This design was run with a modified .lib file in place of the original IHP SG13G2 PDK's. Gate delays, capacitances and power were changed (see the excerpt below), so these are not the results of the original IHP SG13G2. The PDK's .lef, .gds and wire RC files are unchanged.

**src/rtl/tx_arb_pkg.sv**
```systemverilog
// Shared types for the UART output FIFO arbiter: FSM states, byte type and
// the id-width helper that keeps single-requester builds at one bit.
package tx_arb_pkg;

    typedef enum logic {IDLE, GRANT} arb_state_t;

    typedef logic [7:0] data_byte_t;

    function automatic int id_width(input int n);
        return (n > 1) ? $clog2(n) : 1;
    endfunction

endpackage

```
**src/rtl/rr_pick.sv**
```systemverilog
// Combinational round-robin priority encoder: returns the first set request
// at or after rr_ptr, wrapping modulo NUM_REQ.
module rr_pick
    import tx_arb_pkg::*;
#(
    parameter int NUM_REQ = 2,
    localparam int ID_W = id_width(NUM_REQ)
) (
    input  logic [NUM_REQ-1:0] req,
    input  logic [ID_W-1:0]    rr_ptr,
    output logic               found,
    output logic [ID_W-1:0]    index
);

    logic [2*NUM_REQ-1:0] doubled;
    logic [2*NUM_REQ-1:0] shifted;
    logic [NUM_REQ-1:0]   rotated;
    logic [ID_W-1:0]      offset;
    logic [ID_W:0]        sum;

    // Rotating a doubled copy puts rr_ptr at bit 0, so the lowest set bit wins.
    assign doubled = {req, req};
    assign shifted = doubled >> rr_ptr;
    assign rotated = shifted[NUM_REQ-1:0];

    always_comb begin
        found  = 1'b0;
        offset = '0;
        for (int i = NUM_REQ - 1; i >= 0; i--) begin
            if (rotated[i]) begin
                found  = 1'b1;
                offset = ID_W'(i);
            end
        end
    end

    always_comb begin
        sum = {1'b0, rr_ptr} + {1'b0, offset};
        if (sum >= (ID_W + 1)'(NUM_REQ)) begin
            sum = sum - (ID_W + 1)'(NUM_REQ);
        end
        index = sum[ID_W-1:0];
    end

endmodule

```
**src/rtl/tx_fifo_arbiter.sv**
```systemverilog
// Round-robin arbiter sharing the UART output FIFO between byte-stream
// requesters; a grant is locked until the packet's last byte or MAX_BURST bytes.
module tx_fifo_arbiter
    import tx_arb_pkg::*;
#(
    parameter int NUM_REQ   = 2,
    parameter int MAX_BURST = 16,
    localparam int ID_W = id_width(NUM_REQ)
) (
    input  logic                   clk,
    input  logic                   rst,
    input  logic [NUM_REQ-1:0]     req_valid,
    input  logic [8*NUM_REQ-1:0]   req_data,
    input  logic [NUM_REQ-1:0]     req_last,
    output logic [NUM_REQ-1:0]     req_ready,
    output logic [7:0]             fifo_din,
    output logic                   fifo_wr_en,
    input  logic                   fifo_full,
    output logic [ID_W-1:0]        grant_id,
    output logic                   busy
);

    localparam int CNT_W = $clog2(MAX_BURST + 1);

    arb_state_t       state;
    arb_state_t       state_next;
    logic [ID_W-1:0]  rr_ptr;
    logic [ID_W-1:0]  next_ptr;
    logic [ID_W-1:0]  pick_idx;
    logic             pick_found;
    logic [CNT_W-1:0] burst_cnt;
    logic             transfer;
    logic             release_grant;
    data_byte_t       req_bytes [NUM_REQ];

    for (genvar i = 0; i < NUM_REQ; i++) begin : g_unpack
        assign req_bytes[i] = req_data[8*i +: 8];
    end

    rr_pick #(
        .NUM_REQ (NUM_REQ)
    ) u_pick (
        .req    (req_valid),
        .rr_ptr (rr_ptr),
        .found  (pick_found),
        .index  (pick_idx)
    );

    assign busy = (state == GRANT);

    // Handshake and write strobe come straight from the registered grant, so a
    // write can never be issued while the FIFO reports full.
    always_comb begin
        state_next    = state;
        req_ready     = '0;
        fifo_wr_en    = 1'b0;
        fifo_din      = req_bytes[grant_id];
        transfer      = 1'b0;
        release_grant = 1'b0;
        next_ptr      = (grant_id == ID_W'(NUM_REQ - 1)) ? '0 : grant_id + 1'b1;
        case (state)
            IDLE: begin
                if (pick_found) begin
                    state_next = GRANT;
                end
            end
            GRANT: begin
                req_ready[grant_id] = !fifo_full;
                transfer            = req_valid[grant_id] & !fifo_full;
                fifo_wr_en          = transfer;
                release_grant       = transfer &
                                      (req_last[grant_id] |
                                       (burst_cnt == CNT_W'(MAX_BURST - 1)));
                if (release_grant) begin
                    state_next = IDLE;
                end
            end
            default: state_next = IDLE;
        endcase
    end

    always_ff @(posedge clk) begin
        if (rst) begin
            state     <= IDLE;
            rr_ptr    <= '0;
            grant_id  <= '0;
            burst_cnt <= '0;
        end else begin
            state <= state_next;
            if (state == IDLE && pick_found) begin
                grant_id  <= pick_idx;
                burst_cnt <= '0;
            end
            if (transfer && burst_cnt != CNT_W'(MAX_BURST)) begin
                burst_cnt <= burst_cnt + 1'b1;
            end
            // The requester just released drops to lowest priority.
            if (release_grant) begin
                rr_ptr <= next_ptr;
            end
        end
    end

endmodule

```
**config.mk**
```make
export PLATFORM = ihp-sg13g2
export DESIGN_NAME = tx_fifo_arbiter
export DESIGN_NICKNAME = d
export VERILOG_FILES = /design/src/rtl/tx_arb_pkg.sv /design/src/rtl/rr_pick.sv /design/src/rtl/tx_fifo_arbiter.sv
export SDC_FILE = /design/constraint.sdc
export NUM_CORES = 1
export LEC_CHECK = 0
export BUFFER_PORTS_ARGS = -buffer_cell sg13g2_buf_4
export CAP_MARGIN = 15
export CORE_AREA = 20 20 83 86
export DETAILED_ROUTE_END_ITERATION = 16
export DIE_AREA = 0 0 103 106
export LIB_FILES = /design/modified/sg13g2_stdcell_typ_1p20V_25C.lib
export SETUP_SLACK_MARGIN = 0.15
export SLEW_MARGIN = 0
export SYNTH_ARGS = -nofsm -noshare
export SYNTH_HDL_FRONTEND = slang
export SYNTH_SLANG_ARGS = --single-unit
```
**constraint.sdc**
```tcl
create_clock -name clk -period 1 [get_ports clk]
set_input_delay 0.2 -clock clk [delete_from_list [all_inputs] [get_ports clk]]
set_output_delay 0.2 -clock clk [all_outputs]
set_load 0.01 [all_outputs]
```
**ihp-sg13g2_excerpts/config.mk**
```make
# Excerpt of ihp-sg13g2/config.mk
# The design's config.mk overrides what is set with ?=.
export DONT_USE_CELLS += \
sg13g2_lgcp_1 \
sg13g2_sighold \
sg13g2_slgcp_1 \
sg13g2_dfrbp_2
export CORE_MARGIN ?= 17.5
export PLACE_DENSITY ?= 0.65
export MIN_ROUTING_LAYER    ?= Metal2
export MAX_ROUTING_LAYER    ?= Metal5
```
**ihp-sg13g2_excerpts/tech.lef**
```lef
# Excerpt of ihp-sg13g2/lef/sg13g2_tech.lef
LAYER Metal1
  TYPE ROUTING ;
  DIRECTION HORIZONTAL ;
  PITCH 0.42 ;
  WIDTH 0.16 ;
END Metal1
LAYER Metal2
  TYPE ROUTING ;
  DIRECTION VERTICAL ;
  PITCH 0.48 ;
  WIDTH 0.20 ;
END Metal2
LAYER Metal3
  TYPE ROUTING ;
  DIRECTION HORIZONTAL ;
  PITCH 0.42 ;
  WIDTH 0.20 ;
END Metal3
LAYER Metal4
  TYPE ROUTING ;
  DIRECTION VERTICAL ;
  PITCH 0.48 ;
  WIDTH 0.20 ;
END Metal4
LAYER Metal5
  TYPE ROUTING ;
  DIRECTION HORIZONTAL ;
  PITCH 0.42 ;
  WIDTH 0.20 ;
END Metal5
# Excerpt of ihp-sg13g2/lef/sg13g2_stdcell.lef
SITE CoreSite
  CLASS CORE ;
  SIZE 0.48 BY 3.78 ;
END CoreSite
```
**ihp-sg13g2_excerpts/setRC.tcl**
```tcl
# Excerpt of ihp-sg13g2/setRC.tcl
# Resistance in kohm and capacitance in pF, per um of wire. Final timing uses extracted values instead.
set_layer_rc -layer Metal2 -resistance 2.53519E-03 -capacitance 1.69121E-04
set_layer_rc -layer Metal3 -resistance 1.54329E-03 -capacitance 1.82832E-04
set_layer_rc -layer Metal4 -resistance 6.31424E-04 -capacitance 1.66454E-04
set_layer_rc -layer Metal5 -resistance 6.84051E-04 -capacitance 8.57431E-05
set_wire_rc -signal -resistance 2.07259E-03 -capacitance 1.73072E-04
set_wire_rc -clock -resistance 2.48603E-03 -capacitance 1.44812E-04
```
**ihp-sg13g2_excerpts/modified/cells.lib**
```liberty
/* modified .lib (not the original values) */
/* An excerpt, not the whole library; the values are the modified ones that the flow read. Cells:
   for some kinds of gate, the type with the most total area after synthesis of the first run. It
   also covers part of the worst setup path after synthesis of the first run. Some of that path's
   arcs have their delay table, with only the index points near the path's slews and loads. The
   other tables are samples, cut to their first index points. Other cells, attributes and tables are
   omitted. */
/* /design/modified/sg13g2_stdcell_typ_1p20V_25C.lib (modified) */
library (sg13g2_stdcell_typ_1p20V_25C) {
  delay_model : table_lookup;
  capacitive_load_unit (1,pf);
  leakage_power_unit : "1pW";
  time_unit : "1ns";
  voltage_unit : "1V";
  nom_voltage : 1.2;
  power_lut_template (POWER_7x7ds1) {
    variable_1 : input_transition_time;
    variable_2 : total_output_net_capacitance;
  }
  lu_table_template (TIMING_DELAY_7x7ds1) {
    variable_1 : input_net_transition;
    variable_2 : total_output_net_capacitance;
  }
  power_lut_template (passive_POWER_7x1ds1) {
    variable_1 : input_transition_time;
  }
  cell (sg13g2_a21o_1) {
    area : 12.7008;
    cell_leakage_power : 80.731;
    pin (X) {
      direction : "output";
      function : "((A1*A2)+B1)";
      timing () {
        related_pin : "A1";
        timing_sense : positive_unate;
        timing_type : combinational;
        cell_rise (TIMING_DELAY_7x7ds1) {
          index_1 ("0.0186, 0.0966");
          index_2 ("0.001, 0.0234, 0.039");
          values ( \
            "0.0864225, 0.162062, 0.209156", \
            "0.124808, 0.200581, 0.247653" \
          );
        }
      }
    }
    pin (A1) {
      direction : "input";
      capacitance : 0.00239147;
    }
    pin (A2) {
      direction : "input";
      capacitance : 0.00247046;
    }
    pin (B1) {
      direction : "input";
      capacitance : 0.00231583;
    }
  }
  cell (sg13g2_and2_1) {
    area : 9.072;
    cell_leakage_power : 140.362;
    pin (X) {
      direction : "output";
      function : "(A*B)";
      timing () {
        related_pin : "A";
        timing_sense : positive_unate;
        timing_type : combinational;
        cell_rise (TIMING_DELAY_7x7ds1) {
          index_1 ("0.0186, 0.0966, 0.174");
          index_2 ("0.001, 0.0234, 0.039");
          values ( \
            "0.100109, 0.203974, 0.269965", \
            "0.148716, 0.25405, 0.319927", \
            "0.180613, 0.287194, 0.353412" \
          );
        }
      }
    }
    pin (A) {
      direction : "input";
      capacitance : 0.0022883;
    }
    pin (B) {
      direction : "input";
      capacitance : 0.00228251;
    }
  }
  cell (sg13g2_buf_1) {
    area : 7.2576;
    cell_leakage_power : 80.5314;
    pin (X) {
      direction : "output";
      function : "A";
      timing () {
        related_pin : "A";
        timing_sense : positive_unate;
        timing_type : combinational;
        cell_rise (TIMING_DELAY_7x7ds1) {
          index_1 ("0.0186, 0.0966");
          index_2 ("0.001, 0.0234, 0.039");
          values ( \
            "0.0432398, 0.100324, 0.138235", \
            "0.0721876, 0.129828, 0.167801" \
          );
        }
      }
    }
    pin (A) {
      direction : "input";
      capacitance : 0.00296504;
    }
  }
  cell (sg13g2_dfrbpq_1) {
    area : 48.9888;
    cell_leakage_power : 306.31;
    pin (Q) {
      direction : "output";
      function : "IQ";
      timing () {
        related_pin : "CLK";
        timing_sense : non_unate;
        timing_type : rising_edge;
        cell_fall (TIMING_DELAY_7x7ds1) {
          index_1 ("0.0186, 0.0966");
          index_2 ("0.001, 0.0234");
          values ( \
            "0.152742, 0.207027", \
            "0.189975, 0.244384" \
          );
        }
      }
    }
    pin (CLK) {
      direction : "input";
      capacitance : 0.00340671;
      internal_power () {
        rise_power (passive_POWER_7x1ds1) {
          index_1 ("0.0186, 0.0966, 0.174");
          values ( \
            "0.0166807, 0.0160974, 0.0161372" \
          );
        }
      }
    }
    pin (D) {
      direction : "input";
      capacitance : 0.00174613;
    }
    pin (RESET_B) {
      direction : "input";
      capacitance : 0.00625659;
    }
    ff (IQ,IQN) {
      clear : "RESET_B'";
      clocked_on : "CLK";
      next_state : "D";
    }
  }
  cell (sg13g2_inv_1) {
    area : 5.4432;
    cell_leakage_power : 39.692;
    pin (Y) {
      direction : "output";
      function : "!(A)";
      timing () {
        related_pin : "A";
        timing_sense : negative_unate;
        timing_type : combinational;
        cell_rise (TIMING_DELAY_7x7ds1) {
          index_1 ("0.0186, 0.0966");
          index_2 ("0.001, 0.0234");
          values ( \
            "0.0178913, 0.0738603", \
            "0.0346551, 0.11082" \
          );
        }
      }
    }
    pin (A) {
      direction : "input";
      capacitance : 0.00275275;
    }
  }
  cell (sg13g2_mux2_1) {
    area : 18.144;
    cell_leakage_power : 130.56;
    pin (X) {
      direction : "output";
      function : "(!S*A0)+(S*A1)";
      timing () {
        related_pin : "A0";
        timing_sense : positive_unate;
        timing_type : combinational;
        cell_fall (TIMING_DELAY_7x7ds1) {
          index_1 ("0.0186, 0.0966, 0.174");
          index_2 ("0.001, 0.0234");
          values ( \
            "0.0913543, 0.161319", \
            "0.121056, 0.192046", \
            "0.143558, 0.216679" \
          );
        }
      }
      internal_power () {
        related_pin : "S";
        rise_power (POWER_7x7ds1) {
          index_1 ("0.0186, 0.0966, 0.174");
          index_2 ("0.001, 0.0234");
          values ( \
            "0.0115275, 0.0120109", \
            "0.0114115, 0.0118703", \
            "0.0113719, 0.0117408" \
          );
        }
      }
    }
    pin (A0) {
      direction : "input";
      capacitance : 0.00269713;
    }
    pin (A1) {
      direction : "input";
      capacitance : 0.00279807;
    }
    pin (S) {
      direction : "input";
      capacitance : 0.0048988;
    }
  }
  cell (sg13g2_nand2_1) {
    area : 7.2576;
    cell_leakage_power : 74.746;
    pin (Y) {
      direction : "output";
      function : "!(A*B)";
      timing () {
        related_pin : "A";
        timing_sense : negative_unate;
        timing_type : combinational;
        cell_rise (TIMING_DELAY_7x7ds1) {
          index_1 ("0.0186, 0.0966, 0.174");
          index_2 ("0.001, 0.0234");
          values ( \
            "0.0295334, 0.112918", \
            "0.0568173, 0.168367", \
            "0.0704331, 0.2123" \
          );
        }
      }
      internal_power () {
        related_pin : "B";
        rise_power (POWER_7x7ds1) {
          index_1 ("0.0186, 0.0966, 0.174");
          index_2 ("0.001, 0.0234, 0.039");
          values ( \
            "0.00281968, 0.00303295, 0.00299727", \
            "0.00259917, 0.00283617, 0.00284369", \
            "0.00276733, 0.00274703, 0.00280067" \
          );
        }
      }
    }
    pin (A) {
      direction : "input";
      capacitance : 0.00265506;
    }
    pin (B) {
      direction : "input";
      capacitance : 0.00273987;
    }
  }
  cell (sg13g2_nor2_1) {
    area : 7.2576;
    cell_leakage_power : 72.9727;
    pin (Y) {
      direction : "output";
      function : "!(A+B)";
    }
    pin (A) {
      direction : "input";
      capacitance : 0.00346638;
    }
    pin (B) {
      direction : "input";
      capacitance : 0.00332773;
    }
  }
  cell (sg13g2_nor2b_1) {
    area : 9.072;
    pin (Y) {
      direction : "output";
      function : "!(A+!B_N)";
      timing () {
        related_pin : "B_N";
        timing_sense : positive_unate;
        timing_type : combinational;
        cell_fall (TIMING_DELAY_7x7ds1) {
          index_1 ("0.0186, 0.0966");
          index_2 ("0.001, 0.0234, 0.039");
          values ( \
            "0.0942859, 0.18067, 0.236664", \
            "0.147718, 0.235992, 0.29211" \
          );
        }
      }
    }
    pin (A) {
      direction : "input";
      capacitance : 0.00333277;
    }
    pin (B_N) {
      direction : "input";
      capacitance : 0.00258316;
    }
  }
  cell (sg13g2_o21ai_1) {
    area : 9.072;
    cell_leakage_power : 62.0536;
    pin (Y) {
      direction : "output";
      function : "!((A1+A2)*B1)";
      timing () {
        related_pin : "A1";
        timing_sense : negative_unate;
        timing_type : combinational;
        cell_rise (TIMING_DELAY_7x7ds1) {
          index_1 ("0.0186, 0.0966, 0.174");
          index_2 ("0.001, 0.0234, 0.039");
          values ( \
            "0.0634994, 0.212446, 0.314435", \
            "0.0905809, 0.24323, 0.345488", \
            "0.10819, 0.269577, 0.372209" \
          );
        }
      }
    }
    pin (A1) {
      direction : "input";
      capacitance : 0.0030344;
    }
    pin (A2) {
      direction : "input";
      capacitance : 0.00300654;
    }
    pin (B1) {
      direction : "input";
      capacitance : 0.00288867;
    }
  }
  cell (sg13g2_or2_1) {
    area : 9.072;
    cell_leakage_power : 109.15;
    pin (X) {
      direction : "output";
      function : "(A+B)";
      timing () {
        related_pin : "B";
        timing_sense : positive_unate;
        timing_type : combinational;
        cell_fall (TIMING_DELAY_7x7ds1) {
          index_1 ("0.0186, 0.0966");
          index_2 ("0.001, 0.0234, 0.039");
          values ( \
            "0.140207, 0.245796, 0.304241", \
            "0.192303, 0.299302, 0.358277" \
          );
        }
      }
    }
    pin (A) {
      direction : "input";
      capacitance : 0.00301187;
    }
    pin (B) {
      direction : "input";
      capacitance : 0.00280249;
    }
  }
  cell (sg13g2_or4_1) {
    area : 14.5152;
    pin (X) {
      direction : "output";
      function : "(A+B+C+D)";
      timing () {
        related_pin : "A";
        timing_sense : positive_unate;
        timing_type : combinational;
        cell_fall (TIMING_DELAY_7x7ds1) {
          index_1 ("0.0186, 0.0966, 0.174");
          index_2 ("0.001, 0.0234, 0.039");
          values ( \
            "0.30371, 0.445466, 0.512399", \
            "0.346391, 0.488113, 0.556218", \
            "0.37718, 0.519923, 0.587454" \
          );
        }
      }
    }
    pin (A) {
      direction : "input";
      capacitance : 0.00315718;
    }
    pin (B) {
      direction : "input";
      capacitance : 0.00304652;
    }
    pin (C) {
      direction : "input";
      capacitance : 0.00300656;
    }
    pin (D) {
      direction : "input";
      capacitance : 0.00290639;
    }
  }
  cell (sg13g2_tiehi) {
    area : 7.2576;
    cell_leakage_power : 38.9043;
    pin (L_HI) {
      direction : "output";
      function : "1";
    }
  }
}
```
Results with the modified .lib:
# Use of the excerpt's cells after synthesis of the first run
synth_cells_by_type:
  columns: ["cell_type", "count", "area_um2"]
  rows:
  - ["dfrbpq_1", 8, 391.9]
  - ["mux2_1", 11, 199.6]
  - ["nand2_1", 6, 43.5]
  - ["a21o_1", 3, 38.1]
  - ["and2_1", 4, 36.3]
  - ["nor2_1", 4, 29.0]
  - ["nor2b_1", 3, 27.2]
  - ["o21ai_1", 3, 27.2]
  - ["or2_1", 3, 27.2]
  - ["inv_1", 4, 21.8]
  - ["or4_1", 1, 14.5]
  - ["buf_1", 1, 7.3]
  - ["tiehi", 1, 7.3]
  - ["types not in the excerpt (9)", 16, 176.0]
  - ["total", 68, 1046.9]

# Worst setup path after synthesis of the first run, arc by arc
# OpenSTA, ideal clock, no wires.
synth_launch:
  kind: "reg-to-reg"
  launch_clock_arrival_ns: 0.0000
synth_path_arcs:
  columns: ["cell_type", "pins", "edge_in_out", "input_transition_ns", "output_load_pF", "cell_delay_ns"]
  rows:
  - ["dfrbpq_1", "CLK -> Q", "rise -> fall", 0.0000, 0.0164, 0.1813]
  - ["or4_1", "A -> X", "fall -> fall", 0.0582, 0.0054, 0.3531]
  - ["or2_1", "B -> X", "fall -> fall", 0.0811, 0.0078, 0.2144]
  - ["nor2b_1", "B_N -> Y", "fall -> fall", 0.0698, 0.0027, 0.1359]
  - ["mux2_1", "A0 -> X", "fall -> fall", 0.0443, 0.0018, 0.1035]
synth_path_end:
  arrival_time_ns: 0.9882
  t_required_ns: 0.8795
  path_slack_ns: -0.1086

Results with the modified .lib:
==> key figures, run 1 <==
Status
  • Status: finished, violations left
  • Failing checks: setup timing

Logic synthesis
  • Most common cell in the synthesized netlist: mux2_1
  • Main synth FF type: dfrbpq_1
  • Simple-gate share of the synthesized area: between 20% and 30%
  • Synthesized instance count: between 60 and 70
  • Most frequent cells after synthesis: mux2_1, dfrbpq_1, nand2_1
  • Leading area contributor after synthesis: dfrbpq_1
  • Post-synth top area share: between 30% and 40%
  • Synthesized flop and latch total: 8
  • Post-synthesis xor/xnor area fraction: 0%
  • Syn. warnings: 1
  • Post-synthesis mux area share: 21.0%
  • Main combinational cell family by area after synthesis: simple AND/OR/NAND/NOR gates
  • Mapped Area: between 1000 and 1500 um^2
  • Compound-cell area share of the yosys netlist: a little over an eighth
  • Seq/Total Area, Yosys: around 37%
  • Avg Cell Area, Syn: ~15 um^2
  • Top cells by area, synth: dfrbpq_1, mux2_1, nand2_1, a21o_1, a21oi_1
  • Yosys cell types: 22

Layout
  • Nets: between 150 and 200
  • Ant. Diodes: 0
  • Fin area: ~1900 um^2
  • Core Util, Final: about half
  • # fillers: 230
  • Proportion of layout cells with a drive suffix above 1: about two fifths
  • P&R area growth vs syn: 80.2%

Place
  • Detailed Place HPWL: 2610 um
  • I/O Buffers: 35
  • Pre-CTS setup slack: -142 ps
  • DP Area: roughly 1700 um^2
  • RD Place Congestion: 0.593

STA
  • Worst clock skew: ~4.5 ps
  • Final setup vio count: 9
  • Slew Limit Fails: 0
  • Tmin final: ~1200 ps
  • Max_slew headroom: approximately nine tenths
  • Final WS setup: -183 ps
  • Fin Hold WS: 199 ps
  • Fin crit share: 118%
  • Worst Max-Slew Pin Slew: 208 ps
  • Max Freq: 845 MHz
  • Max-fanout violation count: 0
  • Final Hold Vio Count: 0
  • RSZ-0062 raised after global routing: yes

Critical path
  • Critical Path Sink Type: flip-flop
  • CP startpoint kind: flip-flop
  • CP Class: reg2reg
  • Crit-path slowest cell: or4_1
  • Largest delay contributor family on the critical path: simple AND/OR/NAND/NOR gates
  • Slowest stage delay, CP: 360 ps
  • Crit path buf inv count: 0
  • CP Cell Sequence: or4_1 -> or2_1 -> a21oi_2 -> a21o_1
  • CP Data Required Time: roughly 1000 ps
  • CP max FO: 4
  • Crit path DAT: roughly 1200 ps

Floorplanning
  • Initial core utilization: 27.7%
  • N_taps: 0
  • Width of the die: about 100 um
  • Die area: around 11,000 um^2
  • # rows: 16
  • I/O Pins: 36
  • Core Footprint: roughly 3800 um^2
  • Die H: roughly 110 um

Routing
  • Wire per inst: around 23 um
  • Via count: about 680
  • Final WL: just over 3000 um
  • Starting DRC count in detailed routing: 25
  • Vias per inst: 4.93
  • Residual DRC: 0
  • Final antenna-violating net count: 0
  • First drt pass iteration count: 3

Pwr
  • Total Power: about 1.1 mW
  • Clock power share: between 10% and 20%
  • Lkg Pwr: just under 90 nW
  • Pint: between 0.8 and 0.9 mW
  • Comb pwr share: 21.4%
  • Flop pwr share: a little under two thirds
  • VDD IR-drop max: between 6000 and 7000 uV
  • Psw: 0.163 mW
  • Net Sw Frac: ~15%
  • Pwr/cell area: roughly 560 nW/um^2

Hold path
  • Min-delay worst type: in2reg

Clocking
  • TritonCTS clock tree: done
  • TritonCTS Sinks: 8
  • Clock slew at reported path FFs: ~50 ps
  • CTS HTree Levels: 1
  • Later-pin clock latency in the skew report: 140 ps
  • Clk buf depth: 2
  • Inserted Clock Buffers: 3
  • CTS Root Buffer Type: buf_2

Global routing
  • Pin count of the biggest net entering global routing: 9
  • Global-route wire length before repair: approximately 4700 um
  • Vias in the first global route: 696
  • GRT overflow: 0
  • Initial antenna violation count: 0
  • Gr usage total: roughly 4%

Run
  • Max-cap viol count: 0
==> cell usage in the layout (no fill, tap or decap), drive strengths merged <==
cell type / count
a21o: 3
a21oi: 5
a221oi: 1
a22oi: 1
and2: 4
buf: 62
dfrbpq: 8
inv: 5
mux2: 12
nand2: 6
nand2b: 2
nand3: 3
nand4: 2
nor2: 4
nor2b: 4
o21ai: 3
or2: 3
or4: 1
tiehi: 8
==> area by class of cell <==
cell class | count | area, um^2 | share of cell area (%)
repair buffers | 59 | 744 | 39.4
multi-input cells | 54 | 631 | 33.5
flip-flops and latches | 8 | 399 | 21.2
tie cells | 8 | 58.1 | 3.08
clock buffers | 3 | 27.2 | 1.44
inverters | 4 | 21.8 | 1.15
clock inverters | 1 | 5.44 | 0.288
==> flip-flops by register name, summed over array words and instances (netlist names) <==
name and flops:
burst_cnt 5, busy 1, grant_id 1, rr_ptr 1
==> through the flow <==
stage	instances	setup TNS, ps
2_1_floorplan	75	-321
3_5_place_dp	124	-632
4_1_cts	134	-889
6_report	137	-1070
3_3_place_gp	124	-428
5_1_grt	137	-1530
==> power groups by stage <==
stage | logic (mW) | registers (mW) | clock network [mW]
floorplan | 0.0781 | 0.684 | 0
global placement | 0.202 | 0.680 | 0
detailed placement | 0.204 | 0.680 | 0
CTS | 0.223 | 0.672 | 0.157
global route | 0.240 | 0.672 | 0.173
finish | 0.226 | 0.672 | 0.155
==> cells by family after synthesis <==
kind of cell	Yosys count
AO/OA/AOI/OAI	13
buffers and inverters	5
flip-flops	8
multiplexers	12
other	1
AND/OR/NAND/NOR	29
==> what timing repair did <==
| action | CTS | global route |
|---|---|---|
| hold buffers | 0 | 0 |
| gates resized for setup | 9 | 3 |
| setup buffers | 6 | 3 |
| endpoints found under the setup margin | 19 | 18 |
| pin swaps | 7 | 7 |
==> worst paths after layout <==
path / from / endpoint / slack [ps] / cells after the start
max: burst_cnt[2]$_SDFFE_PP0P_ / burst_cnt[2]$_SDFFE_PP0P_ / -180 / 4
min: rst / rr_ptr$_SDFFE_PP0P_ / 200 / 2
max reg2reg: burst_cnt[2]$_SDFFE_PP0P_ / burst_cnt[2]$_SDFFE_PP0P_ / -180 / 4
min reg2reg: rr_ptr$_SDFFE_PP0P_ / rr_ptr$_SDFFE_PP0P_ / 330 / 2
==> per-layer routing <==
layer	share of wire [%]	vias up	track usage [%]	routed length [um]
Metal1	-	373	-	-
Metal2	49	293	10.1	1530
Metal3	50	10	6.62	1560
Metal4	1.1	0	0	33
Metal5	0	-	0	0
No activity file was read; power rests on OpenSTA's default activity.
==> inputs of run 2 (changes only) <==
- SKIP_CTS_REPAIR_TIMING: not set -> 1
Results with the modified .lib:
==> run 2 against run 1 <==
Net effect:
- the run still ends with setup timing unresolved
- count of clock-buffer cells in the layout is the same
- via count is 2.2% lower
- sequential share of layout area up 0.35 points
- power fell by 0.41%
- global-route usage is 0.22 points lower
- register-to-register slack about the same
- sequential power about the same
- hold slack about the same
- combinational power fell by 2%
- critical path depth did not move
- routed wire length is 2.0% lower
- clock power hardly changed
- critical path type unchanged
- critical endpoint unchanged
- largest power group unchanged
- highest routed layer unchanged
==> key figures, run 2 (synthesized netlist as in run 1, its figures left out) <==
Layout
  • Most frequent cells in the layout: buf_4, buf_1, mux2_1
  • Largest Register: burst_cnt
  • P&R area growth vs syn: 77.3%
  • Most common cell after layout, fill and taps aside: buf_4
  • Proportion of layout cells with a drive suffix above 1: 40.6% (+0.46 points)
  • Final Non-Filler Cells: 133 (-2.9%)
  • Ant. Diodes: 0 (unchanged)
  • Max reg flops: 5 (unchanged)
  • Nets: 157 (-2.5%)

Critical path
  • Slowest stage delay, CP: 370 ps (about the same)
  • Crit path DAT: 1210 ps (about the same)
  • Crit-path slowest cell: or4_1
  • CP Data Required Time: 1020 ps (about the same)
  • Critical Path Sink Type: flip-flop
  • CP startpoint kind: flip-flop
  • CP Cell Sequence: or4_1 -> or2_1 -> a21oi_2 -> a21o_1
  • CP max FO: 4 (unchanged)
  • CP Class: reg2reg

Routing
  • Via count: 661 (-2.2%)
  • Metal4 WL: 49 um (+48%)
  • Final WL: 3050 um (-2.0%)
  • Starting DRC count in detailed routing: 29 (+16%)
  • First drt pass iteration count: 4 (+1)
  • Wire per inst: 23.0 um (+0.92%)
  • Residual DRC: 0 (unchanged)
  • Vias per inst: 4.97 (+0.72%)
  • Metal2 Routed Length: 1490 um (-2.4%)
  • DR WL Metal3: 1520 um (-2.7%)
  • Final antenna-violating net count: 0 (unchanged)

Pwr
  • Pwr/cell area: 565 nW/um^2 (+1.2%)
  • VDD IR-drop max: 3050 uV (-56%)
  • Lkg Pwr: 90.7 nW (+2.0%)

Status
  • Failing checks: setup timing
  • Status: finished, violations left

STA
  • Fin crit share: 119% (+0.64 points)
  • Final setup vio count: 9 (unchanged)
  • Total negative slack: -1070 ps (-2.11 ps)
  • Worst clock skew: 5.75 ps (+1.24 ps)
  • Slew Limit Fails: 0 (unchanged)
  • Worst Max-Slew Pin Slew: 207 ps (-0.430 ps)
  • Tmin final: 1190 ps (+6.45 ps)
  • Max_slew headroom: 91.7% (about the same)
  • RSZ-0062 raised after global routing: yes
  • Max-fanout violation count: 0 (unchanged)
  • Max Freq: 841 MHz (-0.54%)
  • Final WS setup: -190 ps (-6.45 ps)
  • Fin Hold WS: 199 ps (+0.403 ps)
  • Final Hold Vio Count: 0 (unchanged)

Clocking
  • Clock slew at reported path FFs: 50 ps (about the same)
  • Clk buf depth: 2 (unchanged)
  • TritonCTS clock tree: done
  • Inserted Clock Buffers: 3 (unchanged)
  • CTS Root Buffer Type: buf_2
  • CTS HTree Levels: 1 (unchanged)
  • TritonCTS Sinks: 8 (unchanged)
  • Later-pin clock latency in the skew report: 140 ps (about the same)

Place
  • Detailed Place HPWL: 2610 um (unchanged)
  • RD Place Congestion: 0.593 (unchanged)
  • I/O Buffers: 35 (unchanged)
  • # placed instances: 124 (unchanged)

Floorplanning
  • I/O Pins: 36 (unchanged)
  • Die H: 106 um (unchanged)
  • N_taps: 0 (unchanged)
  • Initial core utilization: 27.7% (unchanged)
  • Width of the die: 103 um (unchanged)
  • Die area: 10,900 um^2 (unchanged)
  • # rows: 16 (unchanged)
  • Core Footprint: 3770 um^2 (unchanged)

Global routing
  • Gr usage total: 3.82% (-0.22 points)
  • Global-route wire length before repair: 4440 um (-5.8%)
  • Vias in the first global route: 683 (-1.9%)
  • GRT overflow: 0 (unchanged)
  • Pin count of the biggest net entering global routing: 9 (unchanged)
  • Initial antenna violation count: 0 (unchanged)

Hold path
  • Min-delay worst type: in2reg

Run
  • Max-cap viol count: 0 (unchanged)
[run 2: final timing paths]
kind,startpoint,to,slack (ps),depth (start not counted)
hold reg to reg,rr_ptr$_SDFFE_PP0P_,rr_ptr$_SDFFE_PP0P_,330,2
hold / removal,rst,rr_ptr$_SDFFE_PP0P_,200,2
setup / recovery,burst_cnt[2]$_SDFFE_PP0P_,burst_cnt[2]$_SDFFE_PP0P_,-190,4
setup reg to reg,burst_cnt[2]$_SDFFE_PP0P_,burst_cnt[2]$_SDFFE_PP0P_,-190,4
[run 2: report_power, final]
| group | switching, mW | total, mW | internal (mW) |
|---|---|---|---|
| logic | 0.0720 | 0.222 | 0.150 |
| clock network | 0.0854 | 0.155 | 0.0691 |
| registers | 0.00369 | 0.672 | 0.669 |
[run 2: layout make-up]
class / count / area [um^2]
multi-input combinational: 54 / 631
clock inverter: 1 / 5.44
fill: 227 / 1920
tie: 8 / 58.1
clock buffer: 3 / 27.2
timing repair buffer: 55 / 713
inverter: 4 / 21.8
sequential: 8 / 399
[run 2: critical path, delay by kind of cell, from the launching register on]
family	cells	cell delay, ps
compound gates	2	270
flops	1	190
simple gates	2	610
[run 2: metrics by stage]
step / total power, mW / util, % / setup WS [ps] / cell area, um^2
6_report: 1.05 / 49.2 / -190 / 1860
5_1_grt: 1.08 / 49.2 / -216 / 1860
4_1_cts: 1.03 / 46.5 / -160 / 1760
3_5_place_dp: 0.884 / 45.7 / -142 / 1720
3_3_place_gp: 0.883 / 45.7 / -114 / 1720
2_1_floorplan: 0.762 / - / -97.1 / 1110
[run 2: metal layers]
metal | GRT usage [%] | vias up | share of wire, %
Metal5 | 0 | - | 0
Metal4 | 0 | 0 | 1.6
Metal3 | 6.55 | 12 | 50
Metal2 | 9.10 | 281 | 49
Metal1 | - | 368 | -
==> inputs of run 3 (changes only) <==
- GPL_TIMING_DRIVEN: not set -> 0
- SYNTH_HIERARCHICAL: not set -> 1
Results with the modified .lib:
==> run 3 against run 2 <==
Net effect:
- the flow still finishes with violations (setup timing)
- power rose by 4.3%
- clock power hardly changed
- via count up 10%
- die area stayed put
==> key figures, run 3 <==
Status
  • Status: finished, violations left
  • Failing checks: setup timing

Routing
  • Residual DRC: 0 (unchanged)
  • Wire per inst: 22.3 um (-2.7%)
  • Starting DRC count in detailed routing: 58 (+100%)
  • Final WL: 3200 um (+4.7%)
  • Vias per inst: 5.10 (+2.6%)
  • Via count: 729 (+10%)
  • Final antenna-violating net count: 0 (unchanged)
  • First drt pass iteration count: 2 (-2)

Global routing
  • Initial antenna violation count: 0 (unchanged)
  • Global-route wire length before repair: 4670 um (+5.2%)
  • Pin count of the biggest net entering global routing: 9 (unchanged)
  • GRT overflow: 0 (unchanged)
  • Vias in the first global route: 687 (+0.59%)
  • Gr usage total: 3.95% (+0.13 points)

STA
  • Worst clock skew: 7.17 ps (+1.42 ps)
  • Max Freq: 877 MHz (+4.4%)
  • Worst Max-Slew Pin Slew: 330 ps (+123 ps)
  • Slew Limit Fails: 0 (unchanged)
  • Final WS setup: -140 ps (+49.9 ps)
  • RSZ-0062 raised after global routing: yes
  • Max-fanout violation count: 0 (unchanged)
  • Fin crit share: 114% (-5.0 points)
  • Final setup vio count: 10 (+1)
  • Final Hold Vio Count: 0 (unchanged)
  • Tmin final: 1140 ps (-49.9 ps)
  • Max_slew headroom: 86.8% (-4.9 points)

Run
  • Max-cap viol count: 0 (unchanged)

Layout
  • Max reg flops: 5 (unchanged)
  • Proportion of layout cells with a drive suffix above 1: 43.4% (+2.8 points)
  • Core Util, Final: 55.4% (+6.2 points)
  • Largest Register: burst_cnt
  • Nets: 167 (+6.4%)
  • P&R area growth vs syn: 85.5%
  • Fin area: 2090 um^2 (+13%)
  • # fillers: 208 (-8.4%)
  • Final Non-Filler Cells: 143 (+7.5%)
  • Ant. Diodes: 0 (unchanged)
  • Most frequent cells in the layout: buf_4, buf_1, mux2_1
  • Most common cell after layout, fill and taps aside: buf_4

Pwr
  • VDD IR-drop max: 2540 uV (-17%)
  • Pwr/cell area: 523 nW/um^2 (-7.4%)
  • Lkg Pwr: 85.5 nW (-5.7%)

Place
  • I/O Buffers: 35 (unchanged)
  • RD Place Congestion: 0.607 (+2.4%)
  • DP Area: 1710 um^2 (-0.74%)
  • Detailed Place HPWL: 2570 um (-1.5%)
  • # placed instances: 121 (-2.4%)

Logic synthesis
  • Seq/Total Area, Yosys: 34.8% (-2.7 points)
  • Leading area contributor after synthesis: dfrbpq_1
  • Yosys cell types: 26 (+18%)
  • Post-synth top area share: 34.8% (-2.7 points)
  • Mapped Area: 1130 um^2 (+7.6%)
  • Top cells by area, synth: dfrbpq_1, mux2_1, o21ai_1, a21oi_1, nand2_1
  • Syn. warnings: 4 (+3)
  • Main synth FF type: dfrbpq_1
  • Most common cell in the synthesized netlist: mux2_1
  • Most frequent cells after synthesis: mux2_1, dfrbpq_1, nand2_1, o21ai_1
  • Synthesized flop and latch total: 8 (unchanged)
  • Synthesized instance count: 77 (+13%)
  • Avg Cell Area, Syn: 14.6 um^2 (-5.0%)

Floorplanning
  • Width of the die: 103 um (unchanged)
  • N_taps: 0 (unchanged)
  • Die area: 10,900 um^2 (unchanged)
  • # rows: 16 (unchanged)
  • Core Footprint: 3770 um^2 (unchanged)
  • Die H: 106 um (unchanged)
  • Initial core utilization: 29.9% (+2.1 points)
  • I/O Pins: 36 (unchanged)

Critical path
  • CP startpoint kind: flip-flop
  • Crit path DAT: 1160 ps (-50 ps)
  • CP Class: reg2reg
  • CP Data Required Time: 1020 ps (about the same)
  • Worst Reg2Reg Path Length in Cells: 4 (unchanged)
  • Critical Path Sink Type: flip-flop
  • CP max FO: 5 (+1)

Clocking
  • Inserted Clock Buffers: 3 (unchanged)
  • Later-pin clock latency in the skew report: 140 ps (about the same)
  • CTS HTree Levels: 1 (unchanged)
  • Clock slew at reported path FFs: 50 ps (about the same)
  • Clk buf depth: 2 (unchanged)
  • TritonCTS Sinks: 8 (unchanged)
  • TritonCTS clock tree: done
  • CTS Root Buffer Type: buf_2

Hold path
  • Min-delay worst type: in2reg
  • WHS Path Cells: 3 (+1)
==> run 3: logic make-up after synthesis <==
group                     after synthesis  share of synthesized area [%]
AOI/OAI and AO/OA                      13                           11.4
xor gates and xnor gates                1                           1.29
buffers and inverters                   8                           4.35
DFF                                     8                           34.8
muxes                                  12                           19.5
other                                   1                          0.644
and+or+nand+nor                        34                           28.0
==> run 3: final timing paths <==
path | startpoint | to | slack [ps]
worst min-delay path | rst | burst_cnt[0]$_SDFFE_PP0P_ | 280
worst max-delay path | busy$_SDFF_PP0_ | burst_cnt[1]$_SDFFE_PP0P_ | -140
worst max register to register | busy$_SDFF_PP0_ | burst_cnt[1]$_SDFFE_PP0P_ | -140
worst min register to register | rr_ptr$_SDFFE_PP0P_ | rr_ptr$_SDFFE_PP0P_ | 320
==> run 3: stage by stage <==
| stage | worst slack (ps) | hold slack, ps | total power [mW] | setup TNS, ps |
|---|---|---|---|---|
| floorplan | -24.3 | 289 | 0.772 | -45.7 |
| global placement | -281 | 310 | 0.882 | -824 |
| detailed placement | -346 | 310 | 0.886 | -1100 |
| CTS | -228 | 280 | 1.04 | -2480 |
| global route | -204 | 278 | 1.13 | -1440 |
| finish | -140 | 276 | 1.09 | -754 |
==> run 3: critical path, cell delays in order (launching register included) <==
cell and delay, ps:
dfrbpq_2 200, nor2b_2 250, nand2_2 160, or4_1 370, o21ai_1 50
==> run 3: metal layers <==
| metal | vias up | track usage [%] | wire length [um] |
|---|---|---|---|
| Metal5 | - | 0 | 0 |
| Metal4 | 0 | 0 | 15 |
| Metal2 | 323 | 9.29 | 1540 |
| Metal3 | 6 | 6.85 | 1640 |
| Metal1 | 400 | - | - |
==> run 3: layout make-up <==
cell class	instances	area, um^2	share of cell area, %
clock buffers	3	27.2	1.30
plain buffers	2	30.8	1.48
inverters	6	45.4	2.17
flip-flops and latches	8	397	19.0
clock inverters	1	5.44	0.260
repair buffers	55	791	37.8
tie cells	8	58.1	2.78
multi-input cells	60	735	35.2
==> run 3: power breakdown <==
part	switching [mW]	internal (mW)
combinational	0.0848	0.179
clock	0.0855	0.0691
sequential	0.00646	0.669
total	0.177	0.917
